$ cat config.mk
export PLATFORM = asap7
export DESIGN_NAME = serial_accumulator
export DESIGN_NICKNAME = d
export VERILOG_FILES = /design/src/rtl/serial_accumulator.sv
export SDC_FILE = /design/constraint.sdc
export NUM_CORES = 1
export LEC_CHECK = 0
export ABC_AREA = 1
export BUFFER_PORTS_ARGS = -buffer_cell BUFx2_ASAP7_75t_R
export CORE_MARGIN = 1.5
export CORE_UTILIZATION = 40
export CORNER = WC
export CTS_BUF_LIST = BUFx16f_ASAP7_75t_R
export CTS_CLUSTER_SIZE = 30
export DETAILED_ROUTE_END_ITERATION = 10
export MAX_ROUTING_LAYER = M5
export PLACE_DENSITY = 0.71
export SLEW_MARGIN = 20
export SYNTH_ARGS = -nofsm -noshare
export SYNTH_HDL_FRONTEND = slang
export SYNTH_SLANG_ARGS = --single-unit
$ cat constraint.sdc
# times in ps, capacitances in fF
create_clock -name clk -period 350 [get_ports clk]
set_input_delay 17.5 -clock clk [delete_from_list [all_inputs] [get_ports clk]]
set_output_delay 17.5 -clock clk [all_outputs]
set_load 5 [all_outputs]
$ cat src/rtl/serial_accumulator.sv
`default_nettype none
// ============================================================================
// Module   : serial_accumulator
// Purpose  : Bit-serial add/subtract stage. An LSB-first operand stream is
//            added into, or subtracted from, a circulating WIDTH-bit
//            two's-complement accumulator, one bit per clock. Sum bits enter
//            at the MSB, so the register is realigned after WIDTH cycles.
// Ports    : clk        - system clock, rising edge
//            rst        - synchronous active-high reset
//            word_start - strobe coincident with operand bit 0
//            in_bit     - serial operand, LSB first
//            op[1:0]    - 00 hold, 01 add, 10 subtract, 11 clear
//            acc_bit    - accumulator bit consumed this cycle (acc[0])
//            acc_word   - parallel accumulator (valid while idle)
//            word_done  - one-cycle pulse after the last bit is written
//            overflow   - sticky two's-complement overflow
//            frame_err  - sticky, word_start seen while busy
// Config   : SERIAL_ACC_OVERFLOW_EN - define to build overflow detection;
//            when undefined, overflow is tied low.
// Revision : 1.0 - initial release
// ============================================================================
module serial_accumulator #(
    parameter int WIDTH = 35
) (
    input  logic             clk,
    input  logic             rst,
    input  logic             word_start,
    input  logic             in_bit,
    input  logic [1:0]       op,
    output logic             acc_bit,
    output logic [WIDTH-1:0] acc_word,
    output logic             word_done,
    output logic             overflow,
    output logic             frame_err
);

    // Counter is always 6 bits wide: enough for WIDTH up to 64.
    localparam int              CNT_W      = 6;
    localparam logic [CNT_W-1:0] C_LAST_CNT = CNT_W'(WIDTH - 1);

    localparam logic [1:0] OP_HOLD  = 2'b00;
    localparam logic [1:0] OP_ADD   = 2'b01;
    localparam logic [1:0] OP_SUB   = 2'b10;
    localparam logic [1:0] OP_CLEAR = 2'b11;

    typedef enum logic [0:0] {
        S_IDLE = 1'b0,
        S_RUN  = 1'b1
    } state_t;

    state_t           state_q, state_d;
    logic [CNT_W-1:0] cnt_q,   cnt_d;
    logic [WIDTH-1:0] acc_q,   acc_d;
    logic             cy_q,    cy_d;
    logic [1:0]       op_q,    op_d;
    logic             done_q,  done_d;
    logic             ferr_q,  ferr_d;

    // ------------------------------------------------------------------
    // Serial datapath: two half-adder cells with a delayed carry
    // ------------------------------------------------------------------
    logic       w_accept;   // word_start taken in IDLE: bit 0 this cycle
    logic       w_last;     // processing bit WIDTH-1 this cycle
    logic [1:0] w_op;       // op in force for the bit being processed
    logic       w_a;
    logic       w_b;
    logic       w_cin;
    logic       w_sum;
    logic       w_cout;
    logic       w_arith;    // add or subtract in force

    assign w_accept = (state_q == S_IDLE) && word_start;
    assign w_last   = (state_q == S_RUN) && (cnt_q == C_LAST_CNT);

    // Bit 0 uses the op port directly; later bits use the latched copy.
    assign w_op    = (state_q == S_IDLE) ? op : op_q;
    assign w_arith = (w_op == OP_ADD) || (w_op == OP_SUB);
    assign w_a     = acc_q[0];

    always_comb begin
        w_b = 1'b0;
        if (w_op == OP_ADD) begin
            w_b = in_bit;
        end else if (w_op == OP_SUB) begin
            w_b = ~in_bit;
        end
    end

    // Subtract is a + ~b + 1: the +1 enters as the carry into bit 0.
    assign w_cin  = (state_q == S_IDLE) ? (w_op == OP_SUB) : cy_q;
    assign w_sum  = (w_op == OP_CLEAR) ? 1'b0 : (w_a ^ w_b ^ w_cin);
    assign w_cout = (w_a & w_b) | (w_a & w_cin) | (w_b & w_cin);

    // ------------------------------------------------------------------
    // Control: next-state and register updates
    // ------------------------------------------------------------------
    always_comb begin
        state_d = state_q;
        cnt_d   = cnt_q;
        acc_d   = acc_q;
        cy_d    = cy_q;
        op_d    = op_q;
        done_d  = 1'b0;
        ferr_d  = ferr_q;

        case (state_q)
            S_IDLE: begin
                if (word_start) begin
                    acc_d   = {w_sum, acc_q[WIDTH-1:1]};
                    cy_d    = w_cout;
                    op_d    = op;
                    cnt_d   = CNT_W'(1);
                    state_d = S_RUN;
                    if (op == OP_CLEAR) begin
                        ferr_d = 1'b0;
                    end
                end
            end
            S_RUN: begin
                acc_d = {w_sum, acc_q[WIDTH-1:1]};
                // A strobe mid-word is flagged but does not disturb the word.
                if (word_start) begin
                    ferr_d = 1'b1;
                end
                if (w_last) begin
                    state_d = S_IDLE;
                    cnt_d   = '0;
                    cy_d    = 1'b0;
                    done_d  = 1'b1;
                end else begin
                    cnt_d = cnt_q + CNT_W'(1);
                    cy_d  = w_cout;
                end
            end
            default: begin
                state_d = S_IDLE;
                cnt_d   = '0;
                cy_d    = 1'b0;
            end
        endcase
    end

    always_ff @(posedge clk) begin
        if (rst) begin
            state_q <= S_IDLE;
            cnt_q   <= '0;
            acc_q   <= '0;
            cy_q    <= 1'b0;
            op_q    <= OP_HOLD;
            done_q  <= 1'b0;
            ferr_q  <= 1'b0;
        end else begin
            state_q <= state_d;
            cnt_q   <= cnt_d;
            acc_q   <= acc_d;
            cy_q    <= cy_d;
            op_q    <= op_d;
            done_q  <= done_d;
            ferr_q  <= ferr_d;
        end
    end

    // ------------------------------------------------------------------
    // Overflow: carry into the sign bit differs from carry out of it
    // ------------------------------------------------------------------
`ifdef SERIAL_ACC_OVERFLOW_EN
    logic ovf_q, ovf_d;

    always_comb begin
        ovf_d = ovf_q;
        if (w_accept && (op == OP_CLEAR)) begin
            ovf_d = 1'b0;
        end else if (w_last && w_arith) begin
            ovf_d = ovf_q | (w_cin ^ w_cout);
        end
    end

    always_ff @(posedge clk) begin
        if (rst) begin
            ovf_q <= 1'b0;
        end else begin
            ovf_q <= ovf_d;
        end
    end

    assign overflow = ovf_q;
`else
    assign overflow = 1'b0;
`endif

    assign acc_bit   = acc_q[0];
    assign acc_word  = acc_q;
    assign word_done = done_q;
    assign frame_err = ferr_q;

endmodule
`default_nettype wire

==> flow_metrics.tcl, run 1 <==
set metrics [dict create \
    fp.dieArea_um2 142 \
    synth_cells 252 \
    cts_hold_buf 0 \
    drcViolationCount 0 \
    gr-total-overflow 0 \
    die-width_um 11.9 \
    cp-start-kind "flop" \
    cts_tree "built" \
    grt_pass1_wl_um 878 \
    gp_congestion 0.523 \
    clk_path_buf_depth 2 \
    worstPathMaxFanout 8 \
    syn_nets 258 \
    path_depth 8 \
    tightest_slew_ps 92.3 \
    post-dp-hpwl_um 406 \
    layout_commonest_cell "OA21x2" \
    fin_tns_setup_ps 0 \
    io_pins 45 \
    syn2layout_area_growth_pct 19.4 \
    setup_slack_ps 18.8 \
    ys_types 24 \
    r2r_slack_ps 19 \
    cpMostUsedCell "NOR2x1" \
    clkSinkCount 47 \
    rsz0062_at_grt "no" \
    min_period_ps 331 \
    port_buffers 43 \
    peakVddDrop_mv 3.34 \
    grt_max_degree 37 \
    required_ps 385 \
    num_vias 2119 \
    fin_worst_skew_ps 3.46 \
    drv_cap 0 \
    path_buf_inv 1 \
    cp.arrival_ps 366 \
    synth_area_um2 31.7 \
    fmax_mhz 3020 \
    ys_ff_latch 47 \
    min_path_type "in -> reg" \
    via_per_inst 5.90 \
    grt_pass1_vias 1997 \
    post_cts_resized 0 \
    maxSlewHeadroom_pct 71.2 \
    hold-path-cell-count 2 \
    clock_latency_ps 56 \
    crit_chain "BUFx3, AND2x2, NOR2x1, AOI21x1, NOR2x1, NOR2x1, OAI21x1, AOI21x1" \
    finalSetupViolations 0 \
    end_kind "flop" \
    drt_wl_total_um 549 \
    cpPeakStageDelay_ps 89 \
    cts_setup_buffers 0 \
    wl_per_cell_um 1.53 \
    initial_core_util_pct 41.4 \
    hold_viol 0 \
    synth_area_per_cell_um2 0.126 \
    endpoint "acc_word[34]" \
    cp-startpoint "state_q" \
    die_y_um 11.9 \
    dr.pass1.iters 2 \
    htreeDepth 2 \
    status "complete, no violations" \
    ys_seq_area_share_pct 43.2 \
    root_buffer "BUFx16f" \
    path_delay_family "simple AND/OR/NAND/NOR gates" \
    r2r_cells 8 \
    cellLeakagePower_nw 478 \
    final_cell_mix "70 x OA21x2, 47 x DFFHQNx1, 46 x INVx1, 46 x BUFx2, 11 x OAI21x1" \
    nNetsFinal 300 \
    clkTransAtPathRegs_ps 17 \
    yosysWarnings 1 \
    grt_usage_pct 6.29 \
    row_count 32 \
    antenna_cells 0 \
    slowest_stage "DFFHQNx1" \
    dpl_worst_slack_ps 14.8 \
    period_share_pct 94.6 \
    worstSetupPathType "reg -> reg" \
    maxSlewViolCount 0 \
    power.density_nw_per_um2 9180 \
    cts_inserted_buffers 5 \
    ant_nets 0 \
    r2r_end "acc_word[34]" \
    drt-initial-drc-count 64 \
    final_layout_size_suffix_gt1_share_pct 50.2 \
    worstReg2RegStart "state_q" \
    core_um2 76.5 \
]
[metrics by stage]
step | total power [mW] | cells | area [um2] | utilization [%] | hold WS [ps]
CTS | 0.350 | 359 | 37.8 | 49.4 | 5.69
detailed placement | 0.221 | 351 | 36.0 | 47.0 | 65.6
finish | 0.347 | 359 | 37.8 | 49.4 | 3.30
global placement | 0.220 | 351 | 36.0 | 47.0 | 63.2
global route | 0.357 | 359 | 37.8 | 49.4 | 7.87
floorplan | 0.207 | 252 | 31.7 | - | 45.8
[worst reg2reg max path, stage by stage, from the launching register on]
cell and delay, ps:
DFFHQNx1 89, BUFx3 51, AND2x2 40, NOR2x1 22, AOI21x1 22, NOR2x1 29
NOR2x1 21, OAI21x1 17, AOI21x1 19
[report_power, final]
part	internal, mW	total (mW)	switching [mW]
logic	0.0305	0.0744	0.0436
registers	0.139	0.142	0.00351
clock network	0.0804	0.131	0.0503
[registers in the layout (all words and copies together) (netlist names)]
| signal | flops |
|---|---|
| state_q | 1 |
| op_q | 2 |
| acc_word | 35 |
| word_done | 1 |
| cnt_q | 6 |
| cy_q | 1 |
| frame_err | 1 |
[cell type report]
cell class,count,area [um2]
tap,64,1.87
fill,428,38.7
clock inverter,3,0.248
sequential,47,13.7
timing repair buffer,51,3.82
tie,1,0.0437
multi-input combinational,137,14.2
clock buffer,5,1.60
inverter,51,2.30
[synthesized netlist by cell type, drive strengths merged]
cell | number | area share [%]
OA21 | 70 | 23
INV | 51 | 7.3
DFFHQN | 47 | 43
BUF | 16 | 4.4
NOR2 | 12 | 3.7
NAND2 | 11 | 3.6
OAI21 | 11 | 4.0
AOI21 | 10 | 3.7
AO21 | 6 | 1.7
AND2 | 5 | 1.6
AND3 | 3 | 0.83
OR3 | 3 | 0.83
XOR2 | 2 | 1.0
AO32 | 1 | 0.37
NAND3 | 1 | 0.51
OA211 | 1 | 0.37
OR2 | 1 | 0.28
TIELO | 1 | 0.14
[cell families after synthesis]
logic type	synth area share [%]
AO/OA/AOI/OAI	32.7
buffers and inverters	11.7
flip-flops	43.2
AND/OR/NAND/NOR	11.3
XOR/XNOR	1.01
other	0.138
[how the worst min path moves through the flow]
stage	slack [ps]	from	endpoint
after CTS	6	rst	cnt_q[5]
after global placement	63	rst	cnt_q[5]
final	3	rst	cnt_q[5]
after global routing	8	rst	cnt_q[5]
after floorplan	46	rst	cnt_q[5]
after detailed placement	66	rst	cnt_q[5]
[per-layer routing]
layer,GRT usage (%),vias up,routed length (um)
M7,-,-,0
M6,-,0,0
M5,2.13,0,27
M4,1.41,26,32
M3,8.88,76,249
M2,11.3,1138,240
M1,-,879,-
Note: power is estimated with default switching activity, not from simulation.
==> run 2, diff against run 1 <==
--- a/config.mk
+++ b/config.mk
@@ -7,6 +7,7 @@
 export LEC_CHECK = 0
 export ABC_AREA = 1
 export BUFFER_PORTS_ARGS = -buffer_cell BUFx2_ASAP7_75t_R
+export CORE_ASPECT_RATIO = 1.2
 export CORE_MARGIN = 1.5
 export CORE_UTILIZATION = 40
 export CORNER = WC
==> run 2 against run 1 <==
Combinational power up 0.7%. Largest cell class unchanged. Clock skew down 0.33 ps. Hold slack better by 0.52 ps. First-iteration DRC count down 42%. Setup slack worse by 2.7 ps. Flip-flop and latch count unchanged. Fmax down 0.81%. Global-route usage down 0.23 points. Count of clock-buffer cells in the layout unchanged.
==> flow_metrics.tcl, run 2 (synthesis gave the netlist of run 1 again) <==
set metrics [dict create \
    worstReg2RegStart "state_q" \
    min_path_type "in -> reg" \
    gr-total-overflow 0 \
    cts_setup_buffers 0 \
    hold_viol 0 \
    fin_tns_setup_ps 0 \
    holdWs_ps 3.82 \
    clkTransAtPathRegs_ps 16 \
    grt_pass1_wl_um 871 \
    r2r_slack_ps 16 \
    die-width_um 11.1 \
    peakVddDrop_mv 3.02 \
    cp-startpoint "state_q" \
    ant_nets 0 \
    min_to "cnt_q[5]" \
    hp-start "rst" \
    fin_worst_skew_ps 3.13 \
    final_layout_size_suffix_gt1_share_pct 49.8 \
    period_share_pct 95.4 \
    power.switching_mw 0.0924 \
    cts_tree "built" \
    tightest_slew_ps 109 \
    cts_inserted_buffers 5 \
    pwr-share-comb_pct 22.0 \
    port_buffers 43 \
    grt_usage_pct 6.06 \
    cts_hold_buf 0 \
    fp.dieArea_um2 142 \
    maxSlewViolCount 0 \
    p_total_mw 0.341 \
    row_count 35 \
    r2r_end "acc_word[34]" \
    io_pins 45 \
    required_ps 385 \
    p_sw_share_pct 27.1 \
    seq_power_share_pct 41.7 \
    htreeDepth 2 \
    wl_per_cell_um 1.44 \
    antenna_cells 0 \
    maxSlewHeadroom_pct 66.0 \
    layout_commonest_cell "OA21x2" \
    clkSinkCount 47 \
    finalSetupViolations 0 \
    cp.arrival_ps 369 \
    setup_slack_ps 16.1 \
    via_per_inst 5.63 \
    r2r_cells 7 \
    rsz0062_at_grt "no" \
    grt_max_degree 22 \
    clock_latency_ps 55 \
    drcViolationCount 0 \
    status "complete, no violations" \
    final_cell_mix "70 x OA21x2, 51 x BUFx2, 48 x INVx1" \
    gp_congestion 0.506 \
    dpl_worst_slack_ps 12.1 \
    drv_cap 0 \
    p_int_mw 0.248 \
    drt_wl_total_um 527 \
    post_cts_resized 0 \
    grt_pass1_vias 1932 \
    syn2layout_area_growth_pct 20.2 \
    min_period_ps 334 \
    core_um2 76.5 \
    nNetsFinal 302 \
    pwr-share-clk_pct 36.3 \
    cellLeakagePower_nw 479 \
    drt-initial-drc-count 37 \
    dr.pass1.iters 2 \
    worstPathMaxFanout 9 \
    initial_core_util_pct 41.4 \
    hold-path-cell-count 2 \
    power.density_nw_per_um2 8950 \
    largest_register_ffs 35 \
    num_vias 2068 \
    cp-start-kind "flop" \
    root_buffer "BUFx16f" \
    worstSetupPathType "reg -> reg" \
    fmax_mhz 3000 \
    die_y_um 12.8 \
    clk_path_buf_depth 2 \
    end_kind "flop" \
    post-dp-hpwl_um 411 \
]
-- run 2: power by group through the flow --
stage	clock network [mW]	logic [mW]	registers [mW]
global route	0.129	0.0791	0.143
CTS	0.126	0.0761	0.142
floorplan	0	0.0617	0.145
global placement	0	0.0755	0.145
finish	0.124	0.0749	0.142
detailed placement	0	0.0758	0.145
-- run 2: critical path, cell delays in order (launching register included) --
cell and delay, ps:
DFFHQNx1 94, BUFx6f 46, OR2x2 40, OAI21x1 22, XOR2x2 53, NOR2x1 20, OAI21x1 17, AOI21x1 19
-- run 2: worst max-delay path by stage --
stage / to / slack (ps) / depth (start not counted)
floorplan: acc_word[25] / 15 / 5
global placement: acc_word[34] / 11 / 7
detailed placement: acc_word[34] / 12 / 7
CTS: acc_word[34] / 14 / 7
global route: acc_word[34] / 5 / 7
finish: acc_word[34] / 16 / 7
-- run 2: final cells by class --
type	instances	area, um2
sequential	47	13.7
tap	70	2.04
multi-input combinational	137	14.2
tie	1	0.0437
clock inverter	3	0.146
inverter	51	2.30
clock buffer	5	1.60
fill	415	38.4
timing repair buffer	53	4.01
-- run 2: stage by stage --
step | area, um2 | utilization, % | instances
floorplan | 31.7 | - | 252
finish | 38.1 | 49.8 | 367
global route | 38.1 | 49.8 | 367
global placement | 36.3 | 47.5 | 359
CTS | 38.1 | 49.8 | 367
detailed placement | 36.3 | 47.5 | 359
-- run 2: routing by layer --
layer / routed length (um) / GRT usage (%) / vias to the layer above
M1: - / - / 883
M2: 214 / 9.67 / 1081
M3: 253 / 9.33 / 72
M4: 33 / 1.84 / 32
M5: 26 / 1.84 / 0
M6: 0 / - / 0
M7: 0 / - / -
